[src/rtl/cache_dbg_pkg.sv]
// Shared types and constants for the debug cache loader.
// Contents: FSM state enum, default BRAM depth, command opcode and cache-select
// encodings, and a word-index to byte-address helper.
package cache_dbg_pkg;

  localparam int unsigned BRAMWORDS = 4096;

  localparam logic OP_LOAD  = 1'b0;
  localparam logic OP_DUMP  = 1'b1;
  localparam logic SEL_DATA = 1'b0;
  localparam logic SEL_INST = 1'b1;

  typedef enum logic [2:0] {
    IDLE,
    LD_COLLECT,
    LD_WRITE,
    DP_ADDR,
    DP_WAIT,
    DP_SEND,
    DONE
  } state_t;

  // Word index to byte address on the A2 bus.
  function automatic logic [31:0] wordAddr(input logic [31:0] wordIdx);
    return {wordIdx[29:0], 2'b00};
  endfunction

endpackage

[src/rtl/debug_cache_loader_if.sv]
// Handshake and cache debug-port bundle of the debug cache loader.
// master: the loader (drives cmd_ready, in_ready, out stream, A2/WD2/WE2,
//         core_rst_hold, done).
// slave:  the host / memory side (drives cmd, in stream, out_ready, RD2).
interface debug_cache_loader_if #(
  parameter int unsigned CNT_W = 13
);

  logic             cmd_valid;
  logic             cmd_ready;
  logic             cmd_op;
  logic             cmd_sel;
  logic [CNT_W-1:0] cmd_count;

  logic             in_valid;
  logic             in_ready;
  logic [7:0]       in_data;

  logic             out_valid;
  logic             out_ready;
  logic [7:0]       out_data;

  logic [31:0]      CPU_Debug_DataCache_A2;
  logic [31:0]      CPU_Debug_DataCache_WD2;
  logic [3:0]       CPU_Debug_DataCache_WE2;
  logic [31:0]      CPU_Debug_DataCache_RD2;

  logic [31:0]      CPU_Debug_InstCache_A2;
  logic [31:0]      CPU_Debug_InstCache_WD2;
  logic [3:0]       CPU_Debug_InstCache_WE2;
  logic [31:0]      CPU_Debug_InstCache_RD2;

  logic             core_rst_hold;
  logic             done;

  modport master (
    input  cmd_valid, cmd_op, cmd_sel, cmd_count,
    output cmd_ready,
    input  in_valid, in_data,
    output in_ready,
    output out_valid, out_data,
    input  out_ready,
    output CPU_Debug_DataCache_A2, CPU_Debug_DataCache_WD2, CPU_Debug_DataCache_WE2,
    input  CPU_Debug_DataCache_RD2,
    output CPU_Debug_InstCache_A2, CPU_Debug_InstCache_WD2, CPU_Debug_InstCache_WE2,
    input  CPU_Debug_InstCache_RD2,
    output core_rst_hold, done
  );

  modport slave (
    output cmd_valid, cmd_op, cmd_sel, cmd_count,
    input  cmd_ready,
    output in_valid, in_data,
    input  in_ready,
    input  out_valid, out_data,
    output out_ready,
    input  CPU_Debug_DataCache_A2, CPU_Debug_DataCache_WD2, CPU_Debug_DataCache_WE2,
    output CPU_Debug_DataCache_RD2,
    input  CPU_Debug_InstCache_A2, CPU_Debug_InstCache_WD2, CPU_Debug_InstCache_WE2,
    output CPU_Debug_InstCache_RD2,
    input  core_rst_hold, done
  );

endinterface

[src/rtl/byte_word_shifter.sv]
// Little-endian byte<->word shifter with a byte counter.
// Ports: CPU_CLK, CPU_RST (sync, active-high); clear zeroes the word and count;
// pushEn/pushByte shift a byte in from the top (4 pushes leave byte 0 in [7:0]);
// loadEn/loadWord load a whole word; shiftEn drops the low byte;
// word/lowByte are the register contents; lastByte_c flags the 4th byte.
module byte_word_shifter
  import cache_dbg_pkg::*;
(
  input  logic        CPU_CLK,
  input  logic        CPU_RST,
  input  logic        clear,
  input  logic        pushEn,
  input  logic [7:0]  pushByte,
  input  logic        loadEn,
  input  logic [31:0] loadWord,
  input  logic        shiftEn,
  output logic [31:0] word,
  output logic [7:0]  lowByte,
  output logic        lastByte_c
);

  logic [31:0] shReg;
  logic [1:0]  byteCnt;

  // Byte count wraps after four bytes, ready for the next word.
  always_ff @(posedge CPU_CLK) begin
    if (CPU_RST || clear) begin
      shReg   <= '0;
      byteCnt <= '0;
    end else if (loadEn) begin
      shReg   <= loadWord;
      byteCnt <= '0;
    end else if (pushEn) begin
      shReg   <= {pushByte, shReg[31:8]};
      byteCnt <= byteCnt + 2'd1;
    end else if (shiftEn) begin
      shReg   <= {8'h00, shReg[31:8]};
      byteCnt <= byteCnt + 2'd1;
    end
  end

  assign word       = shReg;
  assign lowByte    = shReg[7:0];
  assign lastByte_c = (byteCnt == 2'd3);

endmodule

[src/rtl/debug_cache_loader.sv]
// Debug master for the CPU's second BRAM ports (A2/WD2/WE2/RD2).
// Load: packs a byte stream little-endian into words written from address 0.
// Dump: reads words from address 0 and streams them out low byte first.
// Ports: CPU_CLK, CPU_RST (sync, active-high); bus (master modport) carries the
// command, in/out byte streams, both cache debug ports, core_rst_hold and done.
module debug_cache_loader
  import cache_dbg_pkg::*;
#(
  parameter int unsigned WORDS  = BRAMWORDS,
  parameter int unsigned CNT_W  = 13,
  parameter int unsigned RD_LAT = 2
) (
  input  logic                CPU_CLK,
  input  logic                CPU_RST,
  debug_cache_loader_if.master bus
);

  localparam int unsigned IDX_W  = $clog2(WORDS);
  localparam int unsigned WAIT_W = $clog2(RD_LAT + 2);

  state_t            state;
  logic              selR;
  logic [CNT_W-1:0]  countR;
  logic [IDX_W-1:0]  idx;
  logic [WAIT_W-1:0] waitCnt;

  logic              cmdReady;
  logic              inReady;
  logic              outValid;
  logic              holdR;
  logic              doneR;
  logic [31:0]       dA2, dWD, iA2, iWD;
  logic [3:0]        dWE, iWE;

  logic              cmdFire_c, inFire_c, outFire_c;
  logic              lastWord_c, waitDone_c;
  logic [CNT_W-1:0]  clampCount_c;
  logic [31:0]       rdSel_c;
  logic              shClear_c, shPush_c, shLoad_c, shShift_c;
  logic [31:0]       shWord;
  logic [7:0]        shLowByte;
  logic              shLast_c;

  // Handshake decode and datapath helpers.
  always_comb begin
    cmdFire_c    = bus.cmd_valid && cmdReady;
    inFire_c     = bus.in_valid && inReady;
    outFire_c    = outValid && bus.out_ready;
    lastWord_c   = ((CNT_W'(idx) + CNT_W'(1)) == countR);
    waitDone_c   = (waitCnt == WAIT_W'(RD_LAT));
    clampCount_c = (bus.cmd_count > CNT_W'(WORDS)) ? CNT_W'(WORDS) : bus.cmd_count;
    rdSel_c      = (selR == SEL_INST) ? bus.CPU_Debug_InstCache_RD2
                                      : bus.CPU_Debug_DataCache_RD2;
    shClear_c    = (state == IDLE) && cmdFire_c;
    shPush_c     = (state == LD_COLLECT) && inFire_c;
    shLoad_c     = (state == DP_WAIT) && waitDone_c;
    shShift_c    = (state == DP_SEND) && outFire_c;
  end

  byte_word_shifter u_shifter (
    .CPU_CLK    (CPU_CLK),
    .CPU_RST    (CPU_RST),
    .clear      (shClear_c),
    .pushEn     (shPush_c),
    .pushByte   (bus.in_data),
    .loadEn     (shLoad_c),
    .loadWord   (rdSel_c),
    .shiftEn    (shShift_c),
    .word       (shWord),
    .lowByte    (shLowByte),
    .lastByte_c (shLast_c)
  );

  // Command FSM; handshake readies/valids change together with the state so
  // they always reflect it, while hold/done/port drives follow one cycle later.
  always_ff @(posedge CPU_CLK) begin
    if (CPU_RST) begin
      state    <= IDLE;
      selR     <= SEL_DATA;
      countR   <= '0;
      idx      <= '0;
      waitCnt  <= '0;
      cmdReady <= 1'b1;
      inReady  <= 1'b0;
      outValid <= 1'b0;
      holdR    <= 1'b0;
      doneR    <= 1'b0;
      dA2      <= '0;
      dWD      <= '0;
      dWE      <= '0;
      iA2      <= '0;
      iWD      <= '0;
      iWE      <= '0;
    end else begin
      holdR <= (state != IDLE);
      doneR <= (state == DONE);
      dWE   <= '0;
      iWE   <= '0;

      case (state)
        IDLE: begin
          if (cmdFire_c) begin
            selR     <= bus.cmd_sel;
            countR   <= clampCount_c;
            idx      <= '0;
            cmdReady <= 1'b0;
            if (clampCount_c == '0) begin
              state <= DONE;
            end else if (bus.cmd_op == OP_LOAD) begin
              state   <= LD_COLLECT;
              inReady <= 1'b1;
            end else begin
              state <= DP_ADDR;
            end
          end
        end

        LD_COLLECT: begin
          if (inFire_c && shLast_c) begin
            state   <= LD_WRITE;
            inReady <= 1'b0;
          end
        end

        LD_WRITE: begin
          if (selR == SEL_DATA) begin
            dWE <= 4'hF;
            dA2 <= wordAddr(32'(idx));
            dWD <= shWord;
          end else begin
            iWE <= 4'hF;
            iA2 <= wordAddr(32'(idx));
            iWD <= shWord;
          end
          if (lastWord_c) begin
            state <= DONE;
          end else begin
            idx     <= idx + IDX_W'(1);
            state   <= LD_COLLECT;
            inReady <= 1'b1;
          end
        end

        DP_ADDR: begin
          if (selR == SEL_DATA) begin
            dA2 <= wordAddr(32'(idx));
          end else begin
            iA2 <= wordAddr(32'(idx));
          end
          waitCnt <= '0;
          state   <= DP_WAIT;
        end

        // Counts from the A2 update; RD2 is captured by the shifter on exit.
        DP_WAIT: begin
          if (waitDone_c) begin
            state    <= DP_SEND;
            outValid <= 1'b1;
          end else begin
            waitCnt <= waitCnt + WAIT_W'(1);
          end
        end

        DP_SEND: begin
          if (outFire_c && shLast_c) begin
            outValid <= 1'b0;
            if (lastWord_c) begin
              state <= DONE;
            end else begin
              idx   <= idx + IDX_W'(1);
              state <= DP_ADDR;
            end
          end
        end

        DONE: begin
          state    <= IDLE;
          cmdReady <= 1'b1;
          dA2      <= '0;
          dWD      <= '0;
          iA2      <= '0;
          iWD      <= '0;
        end

        default: begin
          state    <= IDLE;
          cmdReady <= 1'b1;
          inReady  <= 1'b0;
          outValid <= 1'b0;
        end
      endcase
    end
  end

  assign bus.cmd_ready               = cmdReady;
  assign bus.in_ready                = inReady;
  assign bus.out_valid               = outValid;
  assign bus.out_data                = shLowByte;
  assign bus.CPU_Debug_DataCache_A2  = dA2;
  assign bus.CPU_Debug_DataCache_WD2 = dWD;
  assign bus.CPU_Debug_DataCache_WE2 = dWE;
  assign bus.CPU_Debug_InstCache_A2  = iA2;
  assign bus.CPU_Debug_InstCache_WD2 = iWD;
  assign bus.CPU_Debug_InstCache_WE2 = iWE;
  assign bus.core_rst_hold           = holdR;
  assign bus.done                    = doneR;

endmodule
[src/flat_wrapper.sv]
// flat-port wrapper written by rule: the top's interface ports become plain ports
module debug_cache_loader_flat import cache_dbg_pkg::*;
#(
  parameter int unsigned WORDS  = BRAMWORDS,
  parameter int unsigned CNT_W  = 13,
  parameter int unsigned RD_LAT = 2
)
  (CPU_CLK, CPU_RST, bus_cmd_valid, bus_cmd_op, bus_cmd_sel, bus_cmd_count, bus_cmd_ready, bus_in_valid, bus_in_data, bus_in_ready, bus_out_valid, bus_out_data, bus_out_ready, bus_CPU_Debug_DataCache_A2, bus_CPU_Debug_DataCache_WD2, bus_CPU_Debug_DataCache_WE2, bus_CPU_Debug_DataCache_RD2, bus_CPU_Debug_InstCache_A2, bus_CPU_Debug_InstCache_WD2, bus_CPU_Debug_InstCache_WE2, bus_CPU_Debug_InstCache_RD2, bus_core_rst_hold, bus_done);
  debug_cache_loader_if #(.CNT_W(CNT_W)) bus_i ();
  input  logic CPU_CLK;
  input  logic CPU_RST;
  input wire logic [$bits(bus_i.cmd_valid)-1:0] bus_cmd_valid;
  input wire logic [$bits(bus_i.cmd_op)-1:0] bus_cmd_op;
  input wire logic [$bits(bus_i.cmd_sel)-1:0] bus_cmd_sel;
  input wire logic [$bits(bus_i.cmd_count)-1:0] bus_cmd_count;
  output wire logic [$bits(bus_i.cmd_ready)-1:0] bus_cmd_ready;
  input wire logic [$bits(bus_i.in_valid)-1:0] bus_in_valid;
  input wire logic [$bits(bus_i.in_data)-1:0] bus_in_data;
  output wire logic [$bits(bus_i.in_ready)-1:0] bus_in_ready;
  output wire logic [$bits(bus_i.out_valid)-1:0] bus_out_valid;
  output wire logic [$bits(bus_i.out_data)-1:0] bus_out_data;
  input wire logic [$bits(bus_i.out_ready)-1:0] bus_out_ready;
  output wire logic [$bits(bus_i.CPU_Debug_DataCache_A2)-1:0] bus_CPU_Debug_DataCache_A2;
  output wire logic [$bits(bus_i.CPU_Debug_DataCache_WD2)-1:0] bus_CPU_Debug_DataCache_WD2;
  output wire logic [$bits(bus_i.CPU_Debug_DataCache_WE2)-1:0] bus_CPU_Debug_DataCache_WE2;
  input wire logic [$bits(bus_i.CPU_Debug_DataCache_RD2)-1:0] bus_CPU_Debug_DataCache_RD2;
  output wire logic [$bits(bus_i.CPU_Debug_InstCache_A2)-1:0] bus_CPU_Debug_InstCache_A2;
  output wire logic [$bits(bus_i.CPU_Debug_InstCache_WD2)-1:0] bus_CPU_Debug_InstCache_WD2;
  output wire logic [$bits(bus_i.CPU_Debug_InstCache_WE2)-1:0] bus_CPU_Debug_InstCache_WE2;
  input wire logic [$bits(bus_i.CPU_Debug_InstCache_RD2)-1:0] bus_CPU_Debug_InstCache_RD2;
  output wire logic [$bits(bus_i.core_rst_hold)-1:0] bus_core_rst_hold;
  output wire logic [$bits(bus_i.done)-1:0] bus_done;
  assign bus_i.cmd_valid = bus_cmd_valid;
  assign bus_i.cmd_op = bus_cmd_op;
  assign bus_i.cmd_sel = bus_cmd_sel;
  assign bus_i.cmd_count = bus_cmd_count;
  assign bus_cmd_ready = bus_i.cmd_ready;
  assign bus_i.in_valid = bus_in_valid;
  assign bus_i.in_data = bus_in_data;
  assign bus_in_ready = bus_i.in_ready;
  assign bus_out_valid = bus_i.out_valid;
  assign bus_out_data = bus_i.out_data;
  assign bus_i.out_ready = bus_out_ready;
  assign bus_CPU_Debug_DataCache_A2 = bus_i.CPU_Debug_DataCache_A2;
  assign bus_CPU_Debug_DataCache_WD2 = bus_i.CPU_Debug_DataCache_WD2;
  assign bus_CPU_Debug_DataCache_WE2 = bus_i.CPU_Debug_DataCache_WE2;
  assign bus_i.CPU_Debug_DataCache_RD2 = bus_CPU_Debug_DataCache_RD2;
  assign bus_CPU_Debug_InstCache_A2 = bus_i.CPU_Debug_InstCache_A2;
  assign bus_CPU_Debug_InstCache_WD2 = bus_i.CPU_Debug_InstCache_WD2;
  assign bus_CPU_Debug_InstCache_WE2 = bus_i.CPU_Debug_InstCache_WE2;
  assign bus_i.CPU_Debug_InstCache_RD2 = bus_CPU_Debug_InstCache_RD2;
  assign bus_core_rst_hold = bus_i.core_rst_hold;
  assign bus_done = bus_i.done;
  debug_cache_loader #(.WORDS(WORDS), .CNT_W(CNT_W), .RD_LAT(RD_LAT)) u_core (.CPU_CLK(CPU_CLK), .CPU_RST(CPU_RST), .bus(bus_i));
endmodule
[config.mk]
export PLATFORM = ihp-sg13g2
export DESIGN_NAME = debug_cache_loader_flat
export DESIGN_NICKNAME = d
export VERILOG_FILES = /design/src/rtl/cache_dbg_pkg.sv /design/src/rtl/debug_cache_loader_if.sv /design/src/rtl/byte_word_shifter.sv /design/src/rtl/debug_cache_loader.sv /design/src/flat_wrapper.sv
export SDC_FILE = /design/constraint.sdc
export NUM_CORES = 1
export LEC_CHECK = 0
export ABC_AREA = 1
export BUFFER_PORTS_ARGS = -buffer_cell sg13g2_buf_2
export CORE_ASPECT_RATIO = 0.7
export CORE_MARGIN = 30
export CORE_UTILIZATION = 55
export DETAILED_ROUTE_END_ITERATION = 6
export GPL_TIMING_DRIVEN = 0
export PLACE_DENSITY = 0.84
export SYNTH_ARGS = -nofsm -noshare
export SYNTH_HDL_FRONTEND = slang
export SYNTH_SLANG_ARGS = --single-unit
[constraint.sdc]
create_clock -name CPU_CLK -period 3.9 [get_ports CPU_CLK]
set_input_delay 0.585 -clock CPU_CLK [delete_from_list [all_inputs] [get_ports CPU_CLK]]
set_output_delay 0.585 -clock CPU_CLK [all_outputs]
set_load 0.01 [all_outputs]
==> flow_metrics.env, run 1 <==
export IMPL_outcome="finished, violations left"
export IMPL_violations="max-fanout violations"
export IMPL_yosys_area_top_type_share_pct=52.8
export IMPL_min_period_over_period_pct=63.9
export IMPL_wl_um=44000
export IMPL_worstMarginPinSlew_ps=321
export IMPL_ctsResizeCount=0
export IMPL_cp_required_ps=4150
export IMPL_rsz0062_at_grt="no"
export IMPL_place_inst=1435
export IMPL_setup_viol=0
export IMPL_layout_drive_gt1_share_pct=19.2
export IMPL_cts_hold_buffers=0
export IMPL_cp_slowest_cell="nand4_1"
export IMPL_period_minus_slack_ps=2490
export IMPL_slew_headroom_pct=87.2
export IMPL_syn_to_final_growth_pct=35.0
export IMPL_grt_pass1_vias=8310
export IMPL_drt_pass1_iterations=5
export IMPL_critPathMaxStageDelay_ps=290
export IMPL_cp_start_kind="register"
export IMPL_wl_metal3_um=21000
export IMPL_grt_util_metal2_pct=25.3
export IMPL_path_max_fanout=8
export IMPL_critPathBufInv=4
export IMPL_dpl_cell_area_um2=18500
export IMPL_die_y_um=198
export IMPL_grt_util_metal4_pct=0.468
export IMPL_synth_cell_types=33
export IMPL_clockRootBuffer="buf_8"
export IMPL_crit_family="simple AND/OR/NAND/NOR gates"
export IMPL_metal3_usage_pct=19.4
export IMPL_finalHoldViolCount=0
export IMPL_wl_metal2_um=21000
export IMPL_initial_core_util_pct=55.7
export IMPL_tritoncts="done"
export IMPL_synth_ff_type="dfrbpq_1"
export IMPL_clock_sinks=160
export IMPL_grt_antenna_before_repair=0
export IMPL_drv_slew=0
export IMPL_cts_reportedPaths_clkPinSlew_ps=30
export IMPL_track_usage_pct=11.1
export IMPL_clock_latency_ps=380
export IMPL_fp_row_count=36
export IMPL_grt_pass1_wl_um=62900
export IMPL_avgSynthCellArea_um2=15.2
export IMPL_end_kind="register"
export IMPL_vias=8337
export IMPL_p_leak_nw=543
export IMPL_finalNonFillerCells=1484
export IMPL_fin_tns_setup_ps=0
export IMPL_syn_inst=976
export IMPL_synth_area_leaders="dfrbpq_1, a21oi_1, nand2_1, o21ai_1, buf_1"
export IMPL_cts_max_level=5
export IMPL_drc=0
export IMPL_fmax_ghz=0.401
export IMPL_fillers=1218
export IMPL_synthXorXnorAreaFrac_pct=1.07
export IMPL_power_density_nw_per_um2=298
export IMPL_ys_seq_area_share_pct=52.8
export IMPL_tap_cells=0
export IMPL_drt_vias_per_instance=5.62
export IMPL_ys_seq_elements=160
export IMPL_top_usage_layer="Metal2"
export IMPL_postRouteAntennaNets=0
export IMPL_synth_comb_area_leader="simple AND/OR/NAND/NOR gates"
export IMPL_layout_nets=1578
export IMPL_finalInstanceArea_um2=20100
export IMPL_skew_ps=11.9
export IMPL_muxShareOfSynthArea_pct=0.244
export IMPL_clockBufferDepth=3
export IMPL_core_um2=26600
export IMPL_grt_overflow_total=0
export IMPL_yosys_warnings=1
export IMPL_yosys_area_share_simple_pct=19.4
export IMPL_synth_compound_area_share_pct=18.0
export IMPL_critPathArrivalTime_ps=2750
export IMPL_synth_largest_area_cell="dfrbpq_1"
export IMPL_gp_congestion=0.612
export IMPL_first_iter_violations=607
export IMPL_numCtsBuffers=49
export IMPL_wl_metal4_um=1810
export IMPL_grt_max_degree=17
export IMPL_path_cells="buf_16, buf_1, nand2_2, nor3_2, nand4_1, nor2_2, nand3_1, nand2_1, nand2_1, xnor2_1, nor2b_1, nand3_1, nand2_2, nand2_2, buf_8, buf_1, nand3_1, nand2_2, nor2_2"
export IMPL_num_io_pins=241
export IMPL_cp_common_cell="nand2_2"
export IMPL_hp_class="register to register"
export IMPL_die_area_um2=50600
export IMPL_postCtsSetupBuffers=0
export IMPL_synth_area_um2=14900
export IMPL_die_w_um=256
export IMPL_drv_fanout=1
export IMPL_post_dp_hpwl_um=36200
export IMPL_hold_slack_ps=306
export IMPL_diodes=0
export IMPL_port_buffers=200
export IMPL_wl_per_cell_um=29.6
export IMPL_maxCapViolations=0
export IMPL_vdd_ir_drop_max_mv=9.11
export IMPL_critical_path_class="register to register"
kinds of logic after synthesis:
kind of cell / Yosys count
simple gates: 355
compound gates: 280
buf+inv: 166
flops: 160
xor+xnor: 11
mux: 2
other cells: 2
routing by layer:
metal	vias to the layer above	part of all wire, %
Metal5	-	0.35
Metal2	3838	48
Metal3	293	48
Metal1	4192	-
Metal4	14	4.1
worst paths after layout:
check,depth (start not counted),slack [ps],from,end
worst max-delay path,19,1410,u_core.idx[0]$_SDFFE_PP0P_,u_core.idx[9]$_SDFFE_PP0P_
worst min-delay path,2,310,u_core.countR[0]$_SDFFE_PP0P_,u_core.countR[0]$_SDFFE_PP0P_
worst max register to register,19,1410,u_core.idx[0]$_SDFFE_PP0P_,u_core.idx[9]$_SDFFE_PP0P_
worst min register to register,2,310,u_core.countR[0]$_SDFFE_PP0P_,u_core.countR[0]$_SDFFE_PP0P_
cell type report:
type                       count  area [um2]  share of cell area (%)
buffer                       122         998                    4.98
clock buffer                  49        1500                    7.50
inverter                      44         252                    1.26
multi-input combinational    648        5750                    28.7
sequential                   160        7840                    39.1
tie                          200        1450                    7.24
timing repair buffer         261        2260                    11.3
cells in the mapped netlist, types with 2 or more instances:
cell type    n
a21oi_1    149
a221oi_1    19
a22oi_1     12
and3_1       2
buf_1      114
buf_16       2
buf_2        3
buf_4        2
dfrbpq_1   160
inv_1       43
mux2_1       2
nand2_1    158
nand2_2      8
nand2b_1    15
nand3_1     35
nand4_1      4
nor2_1      78
nor2_2      15
nor2b_1     11
nor3_1      18
nor3_2       2
nor4_1       7
o21ai_1     98
xnor2_1      5
xor2_1       6
registers in the layout, indices dropped and copies added, names as in the netlist, 2 cells and up:
register and flops:
u_core.bus.CPU_Debug_DataCache_WD2 32, u_core.bus.CPU_Debug_InstCache_WD2 32, u_core.u_shifter.word 32, u_core.countR 13, u_core.bus.CPU_Debug_DataCache_A2 12, u_core.bus.CPU_Debug_InstCache_A2 12
u_core.idx 12, u_core.state 3, u_core.u_shifter.byteCnt 2, u_core.waitCnt 2
cells in the final DEF, fill, tap and decap left out, drive strengths merged, types with 5 or more instances in the layout:
| cell type | synthesis | final |
|---|---|---|
| dfrbpq | 160 | 160 |
| buf | 122 | 432 |
| a22oi | 12 | 12 |
| nor2b | 11 | 11 |
| xor2 | 6 | 6 |
| nand2b | 16 | 16 |
| tiehi | 1 | 160 |
| tielo | 1 | 40 |
| nor2 | 93 | 93 |
| a21oi | 150 | 150 |
| nor4 | 7 | 7 |
| nand3 | 35 | 35 |
| nand2 | 166 | 166 |
| xnor2 | 5 | 5 |
| nor3 | 20 | 20 |
| o21ai | 98 | 98 |
| a221oi | 19 | 19 |
| inv | 44 | 44 |
per-stage QoR:
stage	setup WS [ps]	total power [W]	utilization [%]
finish	1410	0.00598	75.2
global route	1190	0.00621	75.2
CTS	1430	0.00596	75.2
detailed placement	1450	0.00419	69.6
global placement	1910	0.00409	67.9
floorplan	2130	0.00363	-
where the power goes:
part	switching, W	internal, W
clock	0.000557	0.00122
combinational	0.000863	0.000535
sequential	0.000136	0.00267
tightest hold or removal path, delay by kind of cell (launching register included):
kind | cells | cell delay [ps]
AO/OA/AOI/OAI | 1 | 40
AND/OR/NAND/NOR | 1 | 50
flip-flops | 1 | 180
(Power assumes the default switching activity.)
==> run 2: changes to the inputs <==
--- a/config.mk
+++ b/config.mk
@@ -9,10 +9,10 @@
 export BUFFER_PORTS_ARGS = -buffer_cell sg13g2_buf_2
 export CORE_ASPECT_RATIO = 0.7
 export CORE_MARGIN = 30
-export CORE_UTILIZATION = 55
+export CORE_UTILIZATION = 49
 export DETAILED_ROUTE_END_ITERATION = 6
 export GPL_TIMING_DRIVEN = 0
-export PLACE_DENSITY = 0.84
+export PLACE_DENSITY = 0.79
 export SYNTH_ARGS = -nofsm -noshare
 export SYNTH_HDL_FRONTEND = slang
 export SYNTH_SLANG_ARGS = --single-unit
==> constraint.sdc (replaced) <==
create_clock -name CPU_CLK -period 2.1 [get_ports CPU_CLK]
set_input_delay 0.315 -clock CPU_CLK [delete_from_list [all_inputs] [get_ports CPU_CLK]]
set_output_delay 0.315 -clock CPU_CLK [all_outputs]
set_load 0.01 [all_outputs]
==> flow_metrics.env, run 2 (synthesis results as in run 1) <==
export IMPL_outcome="finished, violations left"
export IMPL_violations="max-fanout violations"
export IMPL_path_max_fanout=8
export IMPL_power_density_nw_per_um2=553
export IMPL_drt_vias_per_instance=5.60
export IMPL_grt_overflow_total=0
export IMPL_fmax_ghz=0.489
export IMPL_cts_hold_buffers=0
export IMPL_clock_latency_ps=380
export IMPL_cp_required_ps=2360
export IMPL_core_um2=29900
export IMPL_fin_tns_setup_ps=0
export IMPL_maxCapViolations=0
export IMPL_diodes=0
export IMPL_die_area_um2=55100
export IMPL_die_w_um=268
export IMPL_post_dp_hpwl_um=36300
export IMPL_wl_um=44300
export IMPL_fp_row_count=38
export IMPL_grt_pass1_wl_um=63700
export IMPL_finalHoldViolCount=0
export IMPL_first_iter_violations=627
export IMPL_tap_cells=0
export IMPL_drv_slew=0
export IMPL_slew_headroom_pct=85.8
export IMPL_drv_fanout=1
export IMPL_period_minus_slack_ps=2040
export IMPL_hp_class="input pin to register"
export IMPL_wl_metal3_um=21100
export IMPL_wl_metal4_um=2080
export IMPL_cts_max_level=5
export IMPL_port_buffers=200
export IMPL_grt_max_degree=17
export IMPL_layout_common_cells="buf_2, buf_1, tiehi"
export IMPL_wl_metal2_um=21100
export IMPL_place_inst=1435
export IMPL_vdd_ir_drop_max_mv=9.46
export IMPL_worstMarginPinSlew_ps=356
export IMPL_setup_ws_ps=55.4
export IMPL_cts_reportedPaths_clkPinSlew_ps=30
export IMPL_cp_start_kind="register"
export IMPL_die_y_um=206
export IMPL_end_kind="register"
export IMPL_layout_nets=1595
export IMPL_layout_drive_gt1_share_pct=20.7
export IMPL_p_leak_nw=726
export IMPL_fin_util_pct=68.0
export IMPL_clockRootBuffer="buf_8"
export IMPL_post_place_ws_ps=-359
export IMPL_clock_sinks=160
export IMPL_critical_path_class="register to register"
export IMPL_clockBufferDepth=3
export IMPL_rsz0062_at_grt="yes"
export IMPL_initial_core_util_pct=49.8
export IMPL_tritoncts="done"
export IMPL_grt_pass1_vias=8369
export IMPL_setup_viol=0
export IMPL_wl_per_cell_um=29.5
export IMPL_track_usage_pct=10.3
export IMPL_postRouteAntennaNets=0
export IMPL_final_common_cell="buf_2"
export IMPL_finalNonFillerCells=1501
export IMPL_p_total_w=0.0112
export IMPL_skew_ps=13.5
export IMPL_critPathArrivalTime_ps=2310
export IMPL_num_io_pins=241
export IMPL_syn_to_final_growth_pct=36.7
export IMPL_numCtsBuffers=49
export IMPL_gp_congestion=0.618
export IMPL_grt_antenna_before_repair=0
export IMPL_fillers=1473
export IMPL_vias=8407
export IMPL_drt_pass1_iterations=5
export IMPL_min_period_over_period_pct=97.4
export IMPL_drc=0
-- run 2: cell count changes in the layout (fill, tap and decap cells not counted), sizes merged --
cell / previous run / this run
buf: 432 / 449
-- run 2: worst paths after layout --
| path | end | start | cells after the start | slack, ps |
|---|---|---|---|---|
| setup / recovery | u_core.idx[6]$_SDFFE_PP0P_ | u_core.idx[0]$_SDFFE_PP0P_ | 19 | 60 |
| hold / removal | u_core.countR[0]$_SDFFE_PP0P_ | bus_cmd_count[0] | 3 | 130 |
| setup reg to reg | u_core.idx[6]$_SDFFE_PP0P_ | u_core.idx[0]$_SDFFE_PP0P_ | 19 | 60 |
| hold reg to reg | u_core.countR[5]$_SDFFE_PP0P_ | u_core.countR[5]$_SDFFE_PP0P_ | 2 | 310 |
-- run 2: stage by stage --
step	hold WS, ps	cell area [um2]
finish	129	20300
global placement	295	18100
detailed placement	299	18500
floorplan	276	16300
global route	125	20300
CTS	112	20100
-- run 2: where the power goes --
group | internal (W) | switching [W]
clock | 0.00226 | 0.00102
combinational | 0.00110 | 0.00164
sequential | 0.00496 | 0.000251
total | 0.00832 | 0.00291
-- run 2: area by class of cell --
| type | count | area [um2] | share of cell area, % |
|---|---|---|---|
| inverters | 44 | 256 | 1.26 |
| tie cells | 200 | 1450 | 7.15 |
| flip-flops and latches | 160 | 7840 | 38.6 |
| plain buffers | 121 | 953 | 4.69 |
| multi-input cells | 648 | 5810 | 28.6 |
| clock buffers | 49 | 1500 | 7.41 |
| repair buffers | 279 | 2490 | 12.2 |
-- run 2: layer usage --
metal | global-route usage (%) | part of all wire (%)
Metal5 | 0 | 0.020
Metal4 | 0.205 | 4.7
Metal3 | 17.9 | 48
Metal2 | 23.9 | 48
-- run 2: timing repair --
action | in CTS | in global routing
setup buffers | 5 | 13
endpoints found under the setup margin | 15 | 40
gates resized for setup | 3 | 30
pin swaps | 0 | 11
cloned | 0 | 0
-- run 2: worst max-delay path, stage by stage, from the launching register on --
cell and delay [ps]:
dfrbpq_2 200, buf_16 80, nand2_2 50, nor3_2 140, nand4_1 130, buf_2 130
nor2_2 80, nand3_1 160, nand2_2 80, nand2_2 60, xnor2_1 70, nor2b_2 110
nand3_1 120, nand2_2 60, nand2_2 90, buf_8 110, buf_16 70, nand3_1 40
nand2_1 70, nor2_2 60
==> run 3: changes to the inputs <==
--- a/config.mk
+++ b/config.mk
@@ -10,6 +10,7 @@
 export CORE_ASPECT_RATIO = 0.7
 export CORE_MARGIN = 30
 export CORE_UTILIZATION = 49
+export CTS_BUF_LIST = sg13g2_buf_16
 export DETAILED_ROUTE_END_ITERATION = 6
 export GPL_TIMING_DRIVEN = 0
 export PLACE_DENSITY = 0.79
==> flow_metrics.env, run 3 (synthesis results as in run 1) <==
export IMPL_first_iter_violations=587
export IMPL_combPwrFrac_pct=21.9
export IMPL_power_density_nw_per_um2=598
export IMPL_initial_core_util_pct=49.8
export IMPL_layout_common_cells="buf_2, buf_1, tiehi"
export IMPL_finalNonFillerCells=1501
export IMPL_numCtsBuffers=49
export IMPL_grt_overflow_total=0
export IMPL_drv_slew=0
export IMPL_grt_util_metal4_pct=0.409
export IMPL_clock_sinks=160
export IMPL_hp_class="input pin to register"
export IMPL_layout_drive_gt1_share_pct=20.7
export IMPL_layout_nets=1595
export IMPL_min_period_over_period_pct=97.5
export IMPL_outcome="finished, violations left"
export IMPL_path_cells="buf_16, nand2_2, nor3_2, nand4_1, buf_2, nor2_2, nand3_1, nand2_2, nand2_2, xnor2_1, nor2b_2, nand3_1, nand2_2, nand2_2, buf_8, nand2_2, inv_8, nor2_2, nor2_2"
export IMPL_die_y_um=206
export IMPL_p_leak_nw=709
export IMPL_cts_hold_buffers=0
export IMPL_top_usage_layer="Metal2"
export IMPL_worstMarginPinSlew_ps=314
export IMPL_grt_pass1_vias=8469
export IMPL_tritoncts="done"
export IMPL_die_area_um2=55100
export IMPL_grt_pass1_wl_um=64800
export IMPL_finalHoldViolCount=0
export IMPL_cp_slowest_cell="dfrbpq_2"
export IMPL_tap_cells=0
export IMPL_cts_reportedPaths_clkPinSlew_ps=20
export IMPL_setup_viol=0
export IMPL_fin_util_pct=70.4
export IMPL_core_um2=29900
export IMPL_diodes=0
export IMPL_fin_tns_setup_ps=0
export IMPL_die_w_um=268
export IMPL_cp_common_cell="nand2_2"
export IMPL_final_common_cell="buf_2"
export IMPL_wl_um=44800
export IMPL_multi_input_area_um2=5800
export IMPL_grt_antenna_before_repair=0
export IMPL_metal3_usage_pct=18.2
export IMPL_drt_vias_per_instance=5.56
export IMPL_syn_to_final_growth_pct=41.5
export IMPL_postRouteAntennaNets=0
export IMPL_clockRootBuffer="buf_16"
export IMPL_wl_metal4_um=1930
export IMPL_swShare_pct=24.8
export IMPL_p_sw_w=0.00312
export IMPL_critPathBufInv=4
export IMPL_fp_row_count=38
export IMPL_seq_power_share_pct=41.6
export IMPL_cp_start_kind="register"
export IMPL_critical_path_class="register to register"
export IMPL_fmax_ghz=0.488
export IMPL_skew_ps=6.11
export IMPL_path_max_fanout=8
export IMPL_p_int_w=0.00944
export IMPL_num_io_pins=241
export IMPL_track_usage_pct=10.5
export IMPL_violations="max-fanout violations"
export IMPL_period_minus_slack_ps=2050
export IMPL_fillers=1385
export IMPL_vdd_ir_drop_max_mv=13.2
export IMPL_grt_max_degree=17
export IMPL_slew_headroom_pct=87.5
export IMPL_drt_pass1_iterations=5
export IMPL_post_dp_hpwl_um=36300
export IMPL_clock_latency_ps=290
export IMPL_port_buffers=200
export IMPL_critPathArrivalTime_ps=2220
export IMPL_ff_latch_area_um2=7840
export IMPL_wl_metal2_um=21700
export IMPL_critPathMaxStageDelay_ps=200
export IMPL_crit_family="simple AND/OR/NAND/NOR gates"
export IMPL_cp_required_ps=2270
export IMPL_clockBufferDepth=3
export IMPL_rsz0062_at_grt="yes"
export IMPL_cts_max_level=5
export IMPL_wl_per_cell_um=29.9
export IMPL_grt_util_metal2_pct=24.0
export IMPL_vias=8353
export IMPL_end_kind="register"
export IMPL_p_clk_share_pct=36.5
export IMPL_drv_fanout=1
export IMPL_place_inst=1435
export IMPL_gp_congestion=0.618
export IMPL_maxCapViolations=0
export IMPL_drc=0
export IMPL_wl_metal3_um=21200
==> run 3: cell count changes in the layout (fill, tap and decap cells not counted) <==
cell,previous run,this run
buf_1,187,185
buf_16,19,52
buf_2,206,208
buf_8,35,2
nand2_1,145,147
nand2_2,21,19
nor2b_1,9,10
nor2b_2,2,1
==> run 3: power by group through the flow <==
stage / combinational (W) / clock (W) / sequential (W)
final: 0.00275 / 0.00459 / 0.00523
after global routing: 0.00302 / 0.00473 / 0.00527
after CTS: 0.00259 / 0.00460 / 0.00522
after detailed placement: 0.00254 / 0 / 0.00524
after global placement: 0.00239 / 0 / 0.00522
after floorplan: 0.00148 / 0 / 0.00526
==> run 3: per-stage QoR <==
stage / cell area, um2 / hold slack, ps / setup WS [ps] / total power [W]
after global routing: 21000 / 211 / -78.3 / 0.0130
after detailed placement: 18500 / 299 / -359 / 0.00778
final: 21000 / 212 / 52.1 / 0.0126
after CTS: 20800 / 191 / 18.4 / 0.0124
after global placement: 18100 / 295 / 96.5 / 0.00761
after floorplan: 16300 / 276 / 326 / 0.00674
==> run 3: routing by layer <==
layer / share of wire (%) / vias to the layer above
Metal2: 48 / 3805
Metal1: - / 4227
Metal3: 47 / 319
Metal5: 0.0022 / -
Metal4: 4.3 / 2
==> run 3: path summary, 6_finish.rpt <==
kind	start	end	slack [ps]	cells past startpoint
worst min-delay path	bus_cmd_count[0]	u_core.countR[0]$_SDFFE_PP0P_	210	3
worst max-delay path	u_core.idx[0]$_SDFFE_PP0P_	u_core.idx[10]$_SDFFE_PP0P_	50	19
worst min register to register	u_core.countR[5]$_SDFFE_PP0P_	u_core.countR[5]$_SDFFE_PP0P_	310	2
worst max register to register	u_core.idx[0]$_SDFFE_PP0P_	u_core.idx[10]$_SDFFE_PP0P_	50	19
==> run 3: cell type report <==
| type | instances | share of cell area [%] |
|---|---|---|
| Sequential cell | 160 | 37.3 |
| Multi-Input combinational cell | 648 | 27.6 |
| Timing Repair Buffer | 279 | 11.8 |
| Clock buffer | 49 | 10.6 |
| Tie cell | 200 | 6.91 |
| Buffer | 121 | 4.53 |
| Inverter | 44 | 1.22 |
==> run 3: what timing repair did <==
| item | 4_1_cts | 5_1_grt |
|---|---|---|
| gates resized for setup | 3 | 29 |
| pin swaps | 0 | 11 |
| setup buffers | 5 | 13 |
| setup endpoints to repair | 14 | 38 |
==> run 3: worst register-to-register path, delay by kind of cell, from the launching register on <==
kind	cells	stage delay, ps
xor+xnor	1	70
buf+inv	4	370
flops	1	200
simple gates	14	1270
